`config.mk`:
```
export PLATFORM = ihp-sg13g2
export DESIGN_NAME = rv_fetch_queue
export DESIGN_NICKNAME = d
export VERILOG_FILES = /design/src/rtl/rv_fetch_queue.sv
export SDC_FILE = /design/constraint.sdc
export NUM_CORES = 1
export LEC_CHECK = 0
export BUFFER_PORTS_ARGS = -buffer_cell sg13g2_buf_2
export CORE_AREA = 24 24 210 213
export DETAILED_ROUTE_END_ITERATION = 10
export DIE_AREA = 0 0 234 237
export PLACE_DENSITY = 0.78
export SYNTH_ARGS = -nofsm -noshare
export SYNTH_HDL_FRONTEND = slang
export SYNTH_SLANG_ARGS = --single-unit
export TNS_END_PERCENT = 5
```
`constraint.sdc`:
```
create_clock -name i_clk -period 1.5 [get_ports i_clk]
set_input_delay 0.3 -clock i_clk [delete_from_list [all_inputs] [get_ports i_clk]]
set_output_delay 0.3 -clock i_clk [all_outputs]
set_load 0.01 [all_outputs]
```
`src/rtl/rv_fetch_queue.sv`:
```
// Halfword prefetch queue between the instruction-fetch bus and decode.
// Accepts 32-bit fetch words and presents one RV32 or RVC instruction per cycle with its PC.
module rv_fetch_queue #(
  parameter int IADDR_SPACE_BITS = 16,
  parameter int HW               = 16,
  parameter int DEPTH_BITS       = 3
) (
  input  logic                          i_clk,
  input  logic                          i_reset_n,
  input  logic [IADDR_SPACE_BITS-1:1]   i_reset_pc,
  input  logic                          i_flush,
  input  logic [IADDR_SPACE_BITS-1:1]   i_flush_pc,
  input  logic                          i_push_valid,
  input  logic [2*HW-1:0]               i_push_data,
  input  logic                          i_push_skip_lo,
  output logic                          o_push_ready,
  output logic                          o_instr_valid,
  output logic [2*HW-1:0]               o_instr,
  output logic                          o_is_comp,
  output logic [IADDR_SPACE_BITS-1:1]   o_pc,
  output logic [IADDR_SPACE_BITS-1:1]   o_pc_next,
  input  logic                          i_pop,
  output logic [DEPTH_BITS:0]           o_count
);

  localparam int QSIZE = 2 ** DEPTH_BITS;
  localparam int CW    = DEPTH_BITS + 1;
  localparam int PW    = IADDR_SPACE_BITS - 1;

  logic [HW-1:0]               mem_q [QSIZE];
  logic [HW-1:0]               mem_d [QSIZE];
  logic [HW-1:0]               ext_s [QSIZE+2];
  logic [HW-1:0]               sh_s  [QSIZE];
  logic [CW-1:0]               count_q, count_d;
  logic [IADDR_SPACE_BITS-1:1] pc_q, pc_d;
  logic [IADDR_SPACE_BITS-1:1] pc_next_s;
  logic [CW-1:0]               pop_amt_s, push_amt_s, wr_idx_s;
  logic                        is_comp_s, instr_valid_s, push_ready_s, pop_s, push_s;
  logic [HW-1:0]               wr_lo_s, wr_hi_s;

  assign is_comp_s     = (count_q != CW'(0)) && (mem_q[0][1:0] != 2'b11);
  assign instr_valid_s = is_comp_s || (count_q >= CW'(2));
  assign push_ready_s  = (count_q <= CW'(QSIZE - 2));
  assign pop_s         = i_pop && instr_valid_s;
  assign push_s        = i_push_valid && push_ready_s;
  assign pop_amt_s     = pop_s ? (is_comp_s ? CW'(1) : CW'(2)) : CW'(0);
  assign push_amt_s    = push_s ? (i_push_skip_lo ? CW'(1) : CW'(2)) : CW'(0);
  assign wr_idx_s      = count_q - pop_amt_s;
  // On skip_lo only the upper halfword enters the queue, landing at the write index.
  assign wr_lo_s       = i_push_skip_lo ? i_push_data[2*HW-1:HW] : i_push_data[HW-1:0];
  assign wr_hi_s       = i_push_data[2*HW-1:HW];
  assign pc_next_s     = pc_q + (is_comp_s ? PW'(1) : PW'(2));

  assign o_push_ready  = push_ready_s;
  assign o_instr_valid = instr_valid_s;
  assign o_is_comp     = is_comp_s;
  assign o_instr       = is_comp_s ? {{HW{1'b0}}, mem_q[0]} : {mem_q[1], mem_q[0]};
  assign o_pc          = pc_q;
  assign o_pc_next     = pc_next_s;
  assign o_count       = count_q;

  // Shift surviving entries down by the pop amount, then overlay pushed halfwords.
  always_comb begin
    for (int i = 0; i < QSIZE; i++) begin
      ext_s[i] = mem_q[i];
    end
    ext_s[QSIZE]   = {HW{1'b0}};
    ext_s[QSIZE+1] = {HW{1'b0}};
    for (int i = 0; i < QSIZE; i++) begin
      case (pop_amt_s)
        CW'(1):  sh_s[i] = ext_s[i+1];
        CW'(2):  sh_s[i] = ext_s[i+2];
        default: sh_s[i] = ext_s[i];
      endcase
      if (push_s && (CW'(i) == wr_idx_s)) begin
        mem_d[i] = wr_lo_s;
      end else if (push_s && !i_push_skip_lo && (CW'(i) == wr_idx_s + CW'(1))) begin
        mem_d[i] = wr_hi_s;
      end else begin
        mem_d[i] = sh_s[i];
      end
    end
  end

  // Next occupancy and head PC; flush overrides any concurrent push or pop.
  always_comb begin
    count_d = count_q;
    pc_d    = pc_q;
    if (i_flush) begin
      count_d = CW'(0);
      pc_d    = i_flush_pc;
    end else if (pop_s) begin
      count_d = count_q - pop_amt_s + push_amt_s;
      pc_d    = pc_next_s;
    end else begin
      count_d = count_q + push_amt_s;
      pc_d    = pc_q;
    end
  end

  // Control state register with synchronous active-low reset.
  always_ff @(posedge i_clk) begin
    if (!i_reset_n) begin
      count_q <= CW'(0);
      pc_q    <= i_reset_pc;
    end else begin
      count_q <= count_d;
      pc_q    <= pc_d;
    end
  end

  // Queue storage; contents are don't-care whenever count is zero, so no reset.
  always_ff @(posedge i_clk) begin
    mem_q <= mem_d;
  end

endmodule

```
==> metrics.txt, run 1 <==
# TYPE chip_impl_metric gauge
chip_impl_metric{name="final.min_clock_period",unit="ps"} 1840
chip_impl_metric{name="detail_route.first_pass.iterations",unit=""} 5
chip_impl_info{name="rsz0062_at_grt",value="yes"} 1
chip_impl_metric{name="synth_area_per_cell",unit="um^2"} 14.4
chip_impl_metric{name="final-max-slew-violation-count",unit=""} 0
chip_impl_metric{name="timing.clock.skew",unit="ps"} 11.7
chip_impl_info{name="hold_class",value="input pin to flop"} 1
chip_impl_metric{name="floorplan.die_area",unit="um^2"} 55500
chip_impl_metric{name="grt_pass1_vias",unit=""} 10645
chip_impl_metric{name="dr.first_iter.drc_count",unit=""} 950
chip_impl_metric{name="routedWlPerCell",unit="um"} 28.2
chip_impl_metric{name="total_leakage_power",unit="uW"} 0.835
chip_impl_info{name="sort_of_element_at_the_start_of_the_critical_path",value="flop"} 1
chip_impl_info{name="result_of_the_run",value="complete, but fails checks"} 1
chip_impl_metric{name="period_share",unit="%"} 123
chip_impl_metric{name="finalSetupViolCount",unit=""} 156
chip_impl_metric{name="growth_of_design_area_from_synthesis_to_finish",unit="%"} 33.7
chip_impl_metric{name="final_core_utilization",unit="%"} 71.4
chip_impl_metric{name="cts_htree_levels",unit=""} 5
chip_impl_metric{name="synth.distinct_cells",unit=""} 35
chip_impl_metric{name="antenna_diode_count",unit=""} 0
chip_impl_info{name="synth_flop_cell",value="dfrbpq_1"} 1
chip_impl_metric{name="groute.usage.overall",unit="%"} 11.5
chip_impl_metric{name="detail_route.drc_violations",unit=""} 0
chip_impl_info{name="failed_checks",value="fanout limit, setup timing"} 1
chip_impl_metric{name="initial_core_util",unit="%"} 53.4
chip_impl_info{name="path_class",value="flop to primary output"} 1
chip_impl_info{name="timing.critical_path.cells",value="and4_1, nand4_1, nor3_2, and3_2, buf_1, xor2_1, buf_2"} 1
chip_impl_metric{name="cts_sinks",unit=""} 147
chip_impl_metric{name="cpPeakStageDelay",unit="ps"} 200
chip_impl_metric{name="floorplan.die.height",unit="um"} 237
chip_impl_metric{name="die_width",unit="um"} 234
chip_impl_info{name="tritoncts_clock_tree",value="built"} 1
chip_impl_metric{name="synth_warnings",unit=""} 1
chip_impl_metric{name="wl_metal2",unit="um"} 24000
chip_impl_metric{name="ant_nets",unit=""} 0
chip_impl_metric{name="floorplan.io_pins",unit=""} 137
chip_impl_metric{name="dp_worst_setup_slack",unit="ps"} -151
chip_impl_metric{name="ratio_of_cells_with_drive_above_1_in_the_final_layout",unit="%"} 24.3
chip_impl_metric{name="std_cell_rows",unit=""} 49
chip_impl_metric{name="power-per-cell-area",unit="nW/um^2"} 570
chip_impl_metric{name="core",unit="um^2"} 34400
chip_impl_metric{name="worstPathRequired",unit="ps"} 1200
chip_impl_metric{name="worst-slew-pin-transition",unit="ps"} 341
chip_impl_metric{name="tapCellCount",unit=""} 0
chip_impl_metric{name="vias",unit=""} 11091
chip_impl_metric{name="hpwlAfterDp",unit="um"} 37300
chip_impl_metric{name="max_clock_freq",unit="GHz"} 0.543
chip_impl_metric{name="grt_antenna_before_repair",unit=""} 0
chip_impl_metric{name="hold_ws",unit="ps"} 127
chip_impl_metric{name="synthesis.instances",unit=""} 1279
chip_impl_metric{name="cp_max_fo",unit=""} 4
chip_impl_metric{name="grt_max_degree",unit=""} 17
chip_impl_metric{name="fillCellCount",unit=""} 1518
chip_impl_metric{name="num-nets-final",unit=""} 1805
chip_impl_metric{name="insertion_delay_to_the_later_sink_of_the_worst_skew_pair",unit="ps"} 380
chip_impl_metric{name="max_fanout_violation_count",unit=""} 1
chip_impl_info{name="path_delay_family",value="simple AND/OR/NAND/NOR gates"} 1
chip_impl_metric{name="postSynthRegisterBits",unit=""} 147
chip_impl_metric{name="cts_made_buffers",unit=""} 49
chip_impl_metric{name="critical_path.n_buffers_inverters",unit=""} 2
chip_impl_metric{name="grt_first_pass_wirelength",unit="um"} 74000
chip_impl_metric{name="worst_slew_margin_rel",unit="%"} 86.4
chip_impl_metric{name="metal4WireLength",unit="um"} 3620
chip_impl_metric{name="finalWorstSetupSlack",unit="ps"} -340
chip_impl_metric{name="multi_input_comb_area",unit="um^2"} 9630
chip_impl_metric{name="port-buffer-count",unit=""} 136
chip_impl_metric{name="grt.overflow.total",unit=""} 0
chip_impl_metric{name="cp.arrival",unit="ps"} 1540
chip_impl_info{name="worst_path_max_delay_cell",value="and3_2"} 1
chip_impl_metric{name="power",unit="uW"} 14000
chip_impl_metric{name="postLayoutCellArea",unit="um^2"} 24600
chip_impl_metric{name="syn_area",unit="um^2"} 18400
chip_impl_metric{name="clock_path_buffers",unit=""} 3
chip_impl_info{name="ctsRootBufferMaster",value="buf_8"} 1
chip_impl_metric{name="wl_final",unit="um"} 49400
chip_impl_metric{name="cts-hold-fix-buffers",unit=""} 0
chip_impl_metric{name="hold_violations",unit=""} 0
chip_impl_metric{name="drv_cap",unit=""} 0
chip_impl_metric{name="route.metal3.wl",unit="um"} 21800
chip_impl_metric{name="post_drt_via_cell_ratio",unit=""} 6.34
chip_impl_info{name="critPathCaptureType",value="primary output"} 1
chip_impl_metric{name="final-seq-area",unit="um^2"} 7220
chip_impl_metric{name="placedInstanceArea",unit="um^2"} 22000
chip_impl_metric{name="ir_worst_vdd",unit="mV"} 9.90
chip_impl_metric{name="seq_area_frac_synth",unit="%"} 39.2
chip_impl_metric{name="gp_congestion",unit=""} 0.537
chip_impl_metric{name="clk_pin_slew",unit="ps"} 20
## placed cells by master (no fill, tap or decap), types with 28 or more instances in the layout
master    netlist  final
buf_2          45    212
tiehi           1    147
dfrbpq_1      147    139
a21oi_1       143    138
o21ai_1       134    134
nand2_1       132    127
buf_1          89    110
buf_8          12    101
mux2_1         66     65
a22oi_1        64     64
nand3_1        62     62
nor2_1         65     60
inv_1          46     58
a221oi_1       52     52
nand2b_1       42     41
and2_1         32     30
buf_4          12     28
## area by class of cell
cell class              instances  share of cell area (%)
inverters                      46                    1.04
multi-input cells             927                    39.2
flip-flops and latches        147                    29.4
clock buffers                  50                    6.15
tie cells                     147                    4.34
clock inverters                13                   0.288
repair buffers                419                    19.6
## flip-flops by register name, summed over array words and instances (netlist names)
signal   count
ext_s      128
o_count      4
o_pc        15
## report_power, final
part           switching, uW  internal [uW]
logic                   1350           1240
clock network           1450           3190
registers                403           6350
## worst paths after layout
kind	start	to	slack, ps	cells after the start
setup / recovery	o_pc[6]	o_pc_next[13]	-340	7
hold / removal	i_reset_pc[6]	o_pc[6]	130	2
setup reg to reg	o_count[1]	ext_s[104]	-180	12
hold reg to reg	ext_s[46]	ext_s[46]	310	2
## timing repair
action | CTS | global route
setup buffers | 23 | 12
endpoints found under the setup margin | 130 | 178
resized for setup | 93 | 60
pin swaps | 32 | 37
gates cloned | 0 | 0
## cells in the mapped netlist (22+ instances only)
cell | count | area share (%)
buf_1 | 89 | 3.5
o21ai_1 | 134 | 6.6
a221oi_1 | 52 | 4.1
nor2_1 | 65 | 2.6
mux2_1 | 66 | 6.5
nand2b_1 | 42 | 2.1
dfrbpq_1 | 147 | 39
and2_1 | 32 | 1.6
nor2b_1 | 22 | 1.1
nand3_1 | 62 | 3.1
inv_1 | 46 | 1.4
nand2_1 | 132 | 5.2
a22oi_1 | 64 | 3.8
nor3_1 | 24 | 1.2
buf_2 | 45 | 2.2
a21oi_1 | 143 | 7.1
## per-layer routing
metal,global-route usage (%),part of all wire (%)
Metal5,0,0.051
Metal4,0.407,7.3
Metal3,18.4,44
Metal2,28.5,49
## stage by stage
stage,TNS [ps],instances
3_3_place_gp,-1750,1660
6_report,-17870,1749
4_1_cts,-8120,1746
5_1_grt,-30960,1749
3_5_place_dp,-5740,1660
2_1_floorplan,-1110,1425
## cell families (layout without fill, tap and decap cells)
group | Yosys count | count (layout) | share of synthesized area, %
flip-flops | 147 | 147 | 39.2
buffers and inverters | 204 | 528 | 9.59
XOR/XNOR | 30 | 30 | 2.37
other | 1 | 147 | 0.0395
multiplexers | 66 | 66 | 6.52
AND/OR/NAND/NOR | 423 | 423 | 19.7
AO/OA/AOI/OAI | 408 | 408 | 22.6
No activity file was read; power rests on OpenSTA's default activity.
==> run 2, diff against run 1 <==
Settings changed: SKIP_CTS_REPAIR_TIMING from default to 1.
==> metrics.txt, run 2 (synthesis results as in run 1) <==
# TYPE chip_impl_metric gauge
chip_impl_metric{name="final-max-slew-violation-count",unit=""} 0
chip_impl_metric{name="grt_max_degree",unit=""} 17
chip_impl_info{name="sort_of_element_at_the_start_of_the_critical_path",value="flop"} 1
chip_impl_metric{name="internal-power",unit="uW"} 10800
chip_impl_metric{name="detail_route.drc_violations",unit=""} 0
chip_impl_metric{name="detail_route.first_pass.iterations",unit=""} 5
chip_impl_metric{name="total_leakage_power",unit="uW"} 0.837
chip_impl_info{name="critPathCaptureType",value="primary output"} 1
chip_impl_metric{name="r2r_slack",unit="ps"} -150
chip_impl_metric{name="max_fanout_violation_count",unit=""} 1
chip_impl_metric{name="power",unit="uW"} 14000
chip_impl_metric{name="port-buffer-count",unit=""} 136
chip_impl_info{name="hold_class",value="input pin to flop"} 1
chip_impl_metric{name="gp_congestion",unit=""} 0.537
chip_impl_metric{name="multi_input_comb_area",unit="um^2"} 9610
chip_impl_metric{name="cts_sinks",unit=""} 147
chip_impl_metric{name="hold_violations",unit=""} 0
chip_impl_metric{name="antenna_diode_count",unit=""} 0
chip_impl_metric{name="initial_core_util",unit="%"} 53.4
chip_impl_metric{name="ant_nets",unit=""} 0
chip_impl_metric{name="wl_metal2",unit="um"} 23900
chip_impl_metric{name="final_core_utilization",unit="%"} 70.8
chip_impl_info{name="ctsRootBufferMaster",value="buf_8"} 1
chip_impl_metric{name="max_clock_freq",unit="GHz"} 0.536
chip_impl_metric{name="final-seq-area",unit="um^2"} 7220
chip_impl_metric{name="die_width",unit="um"} 234
chip_impl_metric{name="metal4WireLength",unit="um"} 2920
chip_impl_metric{name="floorplan.io_pins",unit=""} 137
chip_impl_metric{name="share_seq_of_total_power",unit="%"} 48.4
chip_impl_metric{name="routedWlPerCell",unit="um"} 27.8
chip_impl_metric{name="finalWorstSetupSlack",unit="ps"} -365
chip_impl_metric{name="switching_component_of_the_power",unit="uW"} 3190
chip_impl_metric{name="reg2regPathDepth",unit=""} 13
chip_impl_metric{name="insertion_delay_to_the_later_sink_of_the_worst_skew_pair",unit="ps"} 370
chip_impl_metric{name="cts_made_buffers",unit=""} 49
chip_impl_metric{name="clk_pin_slew",unit="ps"} 30
chip_impl_metric{name="postLayoutCellArea",unit="um^2"} 24400
chip_impl_metric{name="p_clk_share",unit="%"} 33.3
chip_impl_metric{name="clock_path_buffers",unit=""} 3
chip_impl_metric{name="largest_register_ffs",unit=""} 128
chip_impl_metric{name="route.metal3.wl",unit="um"} 21500
chip_impl_metric{name="post_layout_nonfiller_instances",unit=""} 1736
chip_impl_metric{name="finalSetupViolCount",unit=""} 123
chip_impl_metric{name="cp_max_fo",unit=""} 4
chip_impl_metric{name="finalSetupTns",unit="ps"} -13150
chip_impl_metric{name="dp.cells",unit=""} 1660
chip_impl_metric{name="grt_antenna_before_repair",unit=""} 0
chip_impl_metric{name="floorplan.die_area",unit="um^2"} 55500
chip_impl_info{name="mostFrequentLayoutCell",value="buf_2"} 1
chip_impl_info{name="rsz0062_at_grt",value="yes"} 1
chip_impl_info{name="failed_checks",value="fanout limit, setup timing"} 1
chip_impl_info{name="critical_path.reg2reg.endpoint",value="ext_s[83]"} 1
chip_impl_metric{name="post_drt_via_cell_ratio",unit=""} 6.27
chip_impl_metric{name="final.min_clock_period",unit="ps"} 1860
chip_impl_metric{name="dr.first_iter.drc_count",unit=""} 840
chip_impl_metric{name="core",unit="um^2"} 34400
chip_impl_metric{name="hpwlAfterDp",unit="um"} 37300
chip_impl_metric{name="switching_share",unit="%"} 22.9
chip_impl_metric{name="growth_of_design_area_from_synthesis_to_finish",unit="%"} 32.6
chip_impl_metric{name="num-nets-final",unit=""} 1792
chip_impl_metric{name="ratio_of_cells_with_drive_above_1_in_the_final_layout",unit="%"} 23.8
chip_impl_metric{name="vias",unit=""} 10887
chip_impl_metric{name="grt_pass1_vias",unit=""} 10516
chip_impl_metric{name="grt.overflow.total",unit=""} 0
chip_impl_metric{name="timing.clock.skew",unit="ps"} 5.80
chip_impl_metric{name="ir_worst_vdd",unit="mV"} 15.7
chip_impl_metric{name="placedInstanceArea",unit="um^2"} 22000
chip_impl_metric{name="worstPathRequired",unit="ps"} 1200
chip_impl_metric{name="worst_slew_margin_rel",unit="%"} 86.2
chip_impl_info{name="layout.cells.most_common_list",value="buf_2, tiehi, a21oi_1"} 1
chip_impl_metric{name="floorplan.die.height",unit="um"} 237
chip_impl_metric{name="fillCellCount",unit=""} 1551
chip_impl_info{name="path_class",value="flop to primary output"} 1
chip_impl_metric{name="cp.arrival",unit="ps"} 1560
chip_impl_info{name="min_delay_worst_endpoint",value="o_pc[9]"} 1
chip_impl_metric{name="cts_htree_levels",unit=""} 5
chip_impl_metric{name="drv_cap",unit=""} 0
chip_impl_info{name="result_of_the_run",value="complete, but fails checks"} 1
chip_impl_metric{name="tapCellCount",unit=""} 0
chip_impl_metric{name="holdPathStages",unit=""} 2
chip_impl_metric{name="combinationalPowerShare",unit="%"} 18.2
chip_impl_metric{name="groute.usage.overall",unit="%"} 11.1
chip_impl_metric{name="wl_final",unit="um"} 48300
chip_impl_metric{name="std_cell_rows",unit=""} 49
chip_impl_metric{name="power-per-cell-area",unit="nW/um^2"} 573
chip_impl_metric{name="worst-slew-pin-transition",unit="ps"} 346
chip_impl_metric{name="period_share",unit="%"} 124
chip_impl_metric{name="grt_first_pass_wirelength",unit="um"} 71600
chip_impl_info{name="tritoncts_clock_tree",value="built"} 1
chip_impl_info{name="critical_path.reg2reg.startpoint",value="o_count[1]"} 1
chip_impl_info{name="holdCritStartpoint",value="i_reset_pc[9]"} 1
## run 2: cell count changes in the layout (fill, tap and decap cells not counted), sizes merged
cell  before  now
buf      469  456
## run 2: final cells by class
type                            count  area share (%)
Clock buffer                       50            6.20
Clock inverter                     13           0.290
Sequential cell                   147            29.6
Tie cell                          147            4.38
Inverter                           46            1.03
Timing Repair Buffer              406            19.0
Multi-Input combinational cell    927            39.4
## run 2: critical path, stage by stage (launching register included)
cell and delay, ps:
dfrbpq_2 200, buf_8 80, nor4_2 170, nor3_2 110
nor3_2 110, and3_2 210, nand3_1 100, xnor2_1 120
buf_2 100
## run 2: power by group through the flow
stage	clock network, uW	logic [uW]	registers (uW)
final	4650	2550	6760
after detailed placement	0	2340	6760
after floorplan	0	1620	6630
after global routing	4840	2790	6830
after CTS	4650	2380	6730
after global placement	0	2270	6730
## run 2: per-layer routing
metal   vias to the layer above  global-route usage, %  part of all wire (%)
Metal1                     5368                      -                     -
Metal2                     4958                   26.9                    49
Metal3                      549                   18.2                    45
Metal4                       12                  0.295                   6.0
Metal5                        -                      0                 0.099
## run 2: worst max-delay path by stage
| stage | startpoint | to | slack [ps] |
|---|---|---|---|
| after detailed placement | i_pop | ext_s[121] | -150 |
| after global routing | o_count[1] | o_pc_next[15] | -420 |
| after CTS | o_pc[6] | o_pc_next[15] | -410 |
| after global placement | i_pop | ext_s[78] | -70 |
| final | o_count[1] | o_pc_next[15] | -360 |
| after floorplan | o_pc[3] | o_pc_next[15] | -110 |
## run 2: stage by stage
step	hold WS, ps	setup WS (ps)
after floorplan	276	-111
after global placement	300	-71.2
after detailed placement	306	-151
after CTS	109	-411
after global routing	99.4	-422
final	124	-365
==> run 3, diff against run 2 <==
Settings changed: CTS_CLUSTER_SIZE from default to 8, RECOVER_POWER from default to 50.
==> metrics.txt, run 3 (synthesis results as in run 1) <==
# TYPE chip_impl_metric gauge
chip_impl_metric{name="max_clock_freq",unit="GHz"} 0.538
chip_impl_metric{name="routedWlPerCell",unit="um"} 27.8
chip_impl_metric{name="reg2regPathDepth",unit=""} 13
chip_impl_metric{name="port-buffer-count",unit=""} 136
chip_impl_info{name="path_class",value="flop to primary output"} 1
chip_impl_info{name="result_of_the_run",value="complete, but fails checks"} 1
chip_impl_info{name="tritoncts_clock_tree",value="built"} 1
chip_impl_metric{name="grt.overflow.total",unit=""} 0
chip_impl_metric{name="grt_pass1_vias",unit=""} 10516
chip_impl_metric{name="max_fanout_violation_count",unit=""} 1
chip_impl_metric{name="worst-slew-pin-transition",unit="ps"} 372
chip_impl_info{name="failed_checks",value="fanout limit, setup timing"} 1
chip_impl_metric{name="detail_route.drc_violations",unit=""} 0
chip_impl_metric{name="clk_pin_slew",unit="ps"} 30
chip_impl_metric{name="floorplan.die.height",unit="um"} 237
chip_impl_metric{name="initial_core_util",unit="%"} 53.4
chip_impl_metric{name="core",unit="um^2"} 34400
chip_impl_metric{name="clock_path_buffers",unit=""} 3
chip_impl_metric{name="wl_final",unit="um"} 48300
chip_impl_metric{name="r2r_slack",unit="ps"} -140
chip_impl_metric{name="worst_slew_margin_rel",unit="%"} 85.2
chip_impl_info{name="mostFrequentLayoutCell",value="buf_2"} 1
chip_impl_metric{name="holdPathStages",unit=""} 2
chip_impl_info{name="ctsRootBufferMaster",value="buf_8"} 1
chip_impl_metric{name="finalWorstSetupSlack",unit="ps"} -359
chip_impl_info{name="min_delay_worst_endpoint",value="o_pc[9]"} 1
chip_impl_metric{name="ratio_of_cells_with_drive_above_1_in_the_final_layout",unit="%"} 22.6
chip_impl_metric{name="grt_first_pass_wirelength",unit="um"} 71600
chip_impl_metric{name="power-per-cell-area",unit="nW/um^2"} 573
chip_impl_metric{name="grt_antenna_before_repair",unit=""} 0
chip_impl_metric{name="detail_route.first_pass.iterations",unit=""} 5
chip_impl_metric{name="drv_cap",unit=""} 0
chip_impl_metric{name="dr.first_iter.drc_count",unit=""} 826
chip_impl_info{name="rsz0062_at_grt",value="yes"} 1
chip_impl_metric{name="growth_of_design_area_from_synthesis_to_finish",unit="%"} 32.4
chip_impl_metric{name="vias",unit=""} 10867
chip_impl_info{name="layout.cells.most_common_list",value="buf_2, tiehi, a21oi_1, dfrbpq_1, o21ai_1"} 1
chip_impl_metric{name="finalSetupViolCount",unit=""} 122
chip_impl_metric{name="largest_register_ffs",unit=""} 128
chip_impl_metric{name="period_share",unit="%"} 124
chip_impl_metric{name="grt_max_degree",unit=""} 17
chip_impl_metric{name="final-seq-area",unit="um^2"} 7220
chip_impl_metric{name="gp_congestion",unit=""} 0.537
chip_impl_metric{name="final-max-slew-violation-count",unit=""} 0
chip_impl_metric{name="std_cell_rows",unit=""} 49
chip_impl_metric{name="cts_htree_levels",unit=""} 5
chip_impl_metric{name="cts_made_buffers",unit=""} 49
chip_impl_metric{name="fillCellCount",unit=""} 1565
chip_impl_metric{name="final.min_clock_period",unit="ps"} 1860
chip_impl_metric{name="floorplan.io_pins",unit=""} 137
chip_impl_metric{name="post_drt_via_cell_ratio",unit=""} 6.26
chip_impl_metric{name="cp.arrival",unit="ps"} 1560
chip_impl_metric{name="timing.clock.skew",unit="ps"} 7.15
chip_impl_info{name="critical_path.reg2reg.startpoint",value="o_count[1]"} 1
chip_impl_metric{name="ir_worst_vdd",unit="mV"} 15.7
chip_impl_info{name="critPathCaptureType",value="primary output"} 1
chip_impl_metric{name="ant_nets",unit=""} 0
chip_impl_metric{name="groute.usage.overall",unit="%"} 11.1
chip_impl_metric{name="die_width",unit="um"} 234
chip_impl_info{name="hold_class",value="input pin to flop"} 1
chip_impl_info{name="critical_path.reg2reg.endpoint",value="ext_s[89]"} 1
chip_impl_metric{name="num-nets-final",unit=""} 1792
chip_impl_metric{name="hold_violations",unit=""} 0
chip_impl_metric{name="antenna_diode_count",unit=""} 0
chip_impl_metric{name="total_leakage_power",unit="uW"} 0.837
chip_impl_info{name="holdCritStartpoint",value="i_reset_pc[9]"} 1
chip_impl_metric{name="insertion_delay_to_the_later_sink_of_the_worst_skew_pair",unit="ps"} 370
chip_impl_metric{name="cp_max_fo",unit=""} 4
chip_impl_metric{name="floorplan.die_area",unit="um^2"} 55500
chip_impl_metric{name="cts_sinks",unit=""} 147
chip_impl_metric{name="tapCellCount",unit=""} 0
chip_impl_metric{name="worstPathRequired",unit="ps"} 1200
chip_impl_metric{name="placedInstanceArea",unit="um^2"} 22000
chip_impl_metric{name="dp_worst_setup_slack",unit="ps"} -151
chip_impl_info{name="sort_of_element_at_the_start_of_the_critical_path",value="flop"} 1
chip_impl_metric{name="hpwlAfterDp",unit="um"} 37300
chip_impl_metric{name="multi_input_comb_area",unit="um^2"} 9610
chip_impl_metric{name="postLayoutCellArea",unit="um^2"} 24300
-- run 3: changes by cell type in the layout (fill, tap and decap cells not counted) --
cell	before	now
buf_1	111	132
buf_2	204	183
dfrbpq_1	138	139
dfrbpq_2	9	8
-- run 3: cell type report --
| class | count | area share [%] |
|---|---|---|
| Multi-Input combinational cell | 927 | 39.5 |
| Sequential cell | 147 | 29.7 |
| Timing Repair Buffer | 406 | 18.9 |
| Clock buffer | 50 | 6.21 |
| Tie cell | 147 | 4.38 |
| Inverter | 46 | 1.04 |
| Clock inverter | 13 | 0.291 |
-- run 3: layer usage --
metal	global-route usage (%)	up-vias	wire length (um)
Metal1	-	5368	-
Metal2	26.9	4921	23600
Metal3	18.2	563	21500
Metal4	0.295	15	3140
Metal5	0	-	57
-- run 3: how the worst max path moves through the flow --
stage	from	to	cells after the start	slack (ps)
final	o_count[1]	o_pc_next[15]	8	-360
after floorplan	o_pc[3]	o_pc_next[15]	9	-110
after detailed placement	i_pop	ext_s[121]	10	-150
after CTS	o_pc[6]	o_pc_next[15]	7	-410
after global placement	i_pop	ext_s[78]	11	-70
after global routing	o_count[1]	o_pc_next[15]	8	-420
-- run 3: power by group --
part | internal, uW | total (uW) | switching (uW)
Clock | 3190 | 4650 | 1460
Combinational | 1210 | 2530 | 1320
Sequential | 6350 | 6760 | 407
-- run 3: through the flow --
stage	utilization [%]	setup TNS (ps)	std cells	power (uW)	hold slack (ps)
after global placement	64.0	-1750	1660	8990	300
final	70.7	-13110	1736	13900	125
after global routing	70.7	-27180	1736	14400	99.4
after CTS	68.6	-14560	1723	13800	109
after floorplan	-	-1110	1425	8250	276
after detailed placement	64.0	-5740	1660	9100	306
-- run 3: worst max-delay path, stage by stage (launching register included) --
cell      delay (ps)
dfrbpq_2         200
buf_8             80
nor4_2           170
nor3_2           110
nor3_2           110
and3_2           210
nand3_1          100
xnor2_1          120
buf_2             90
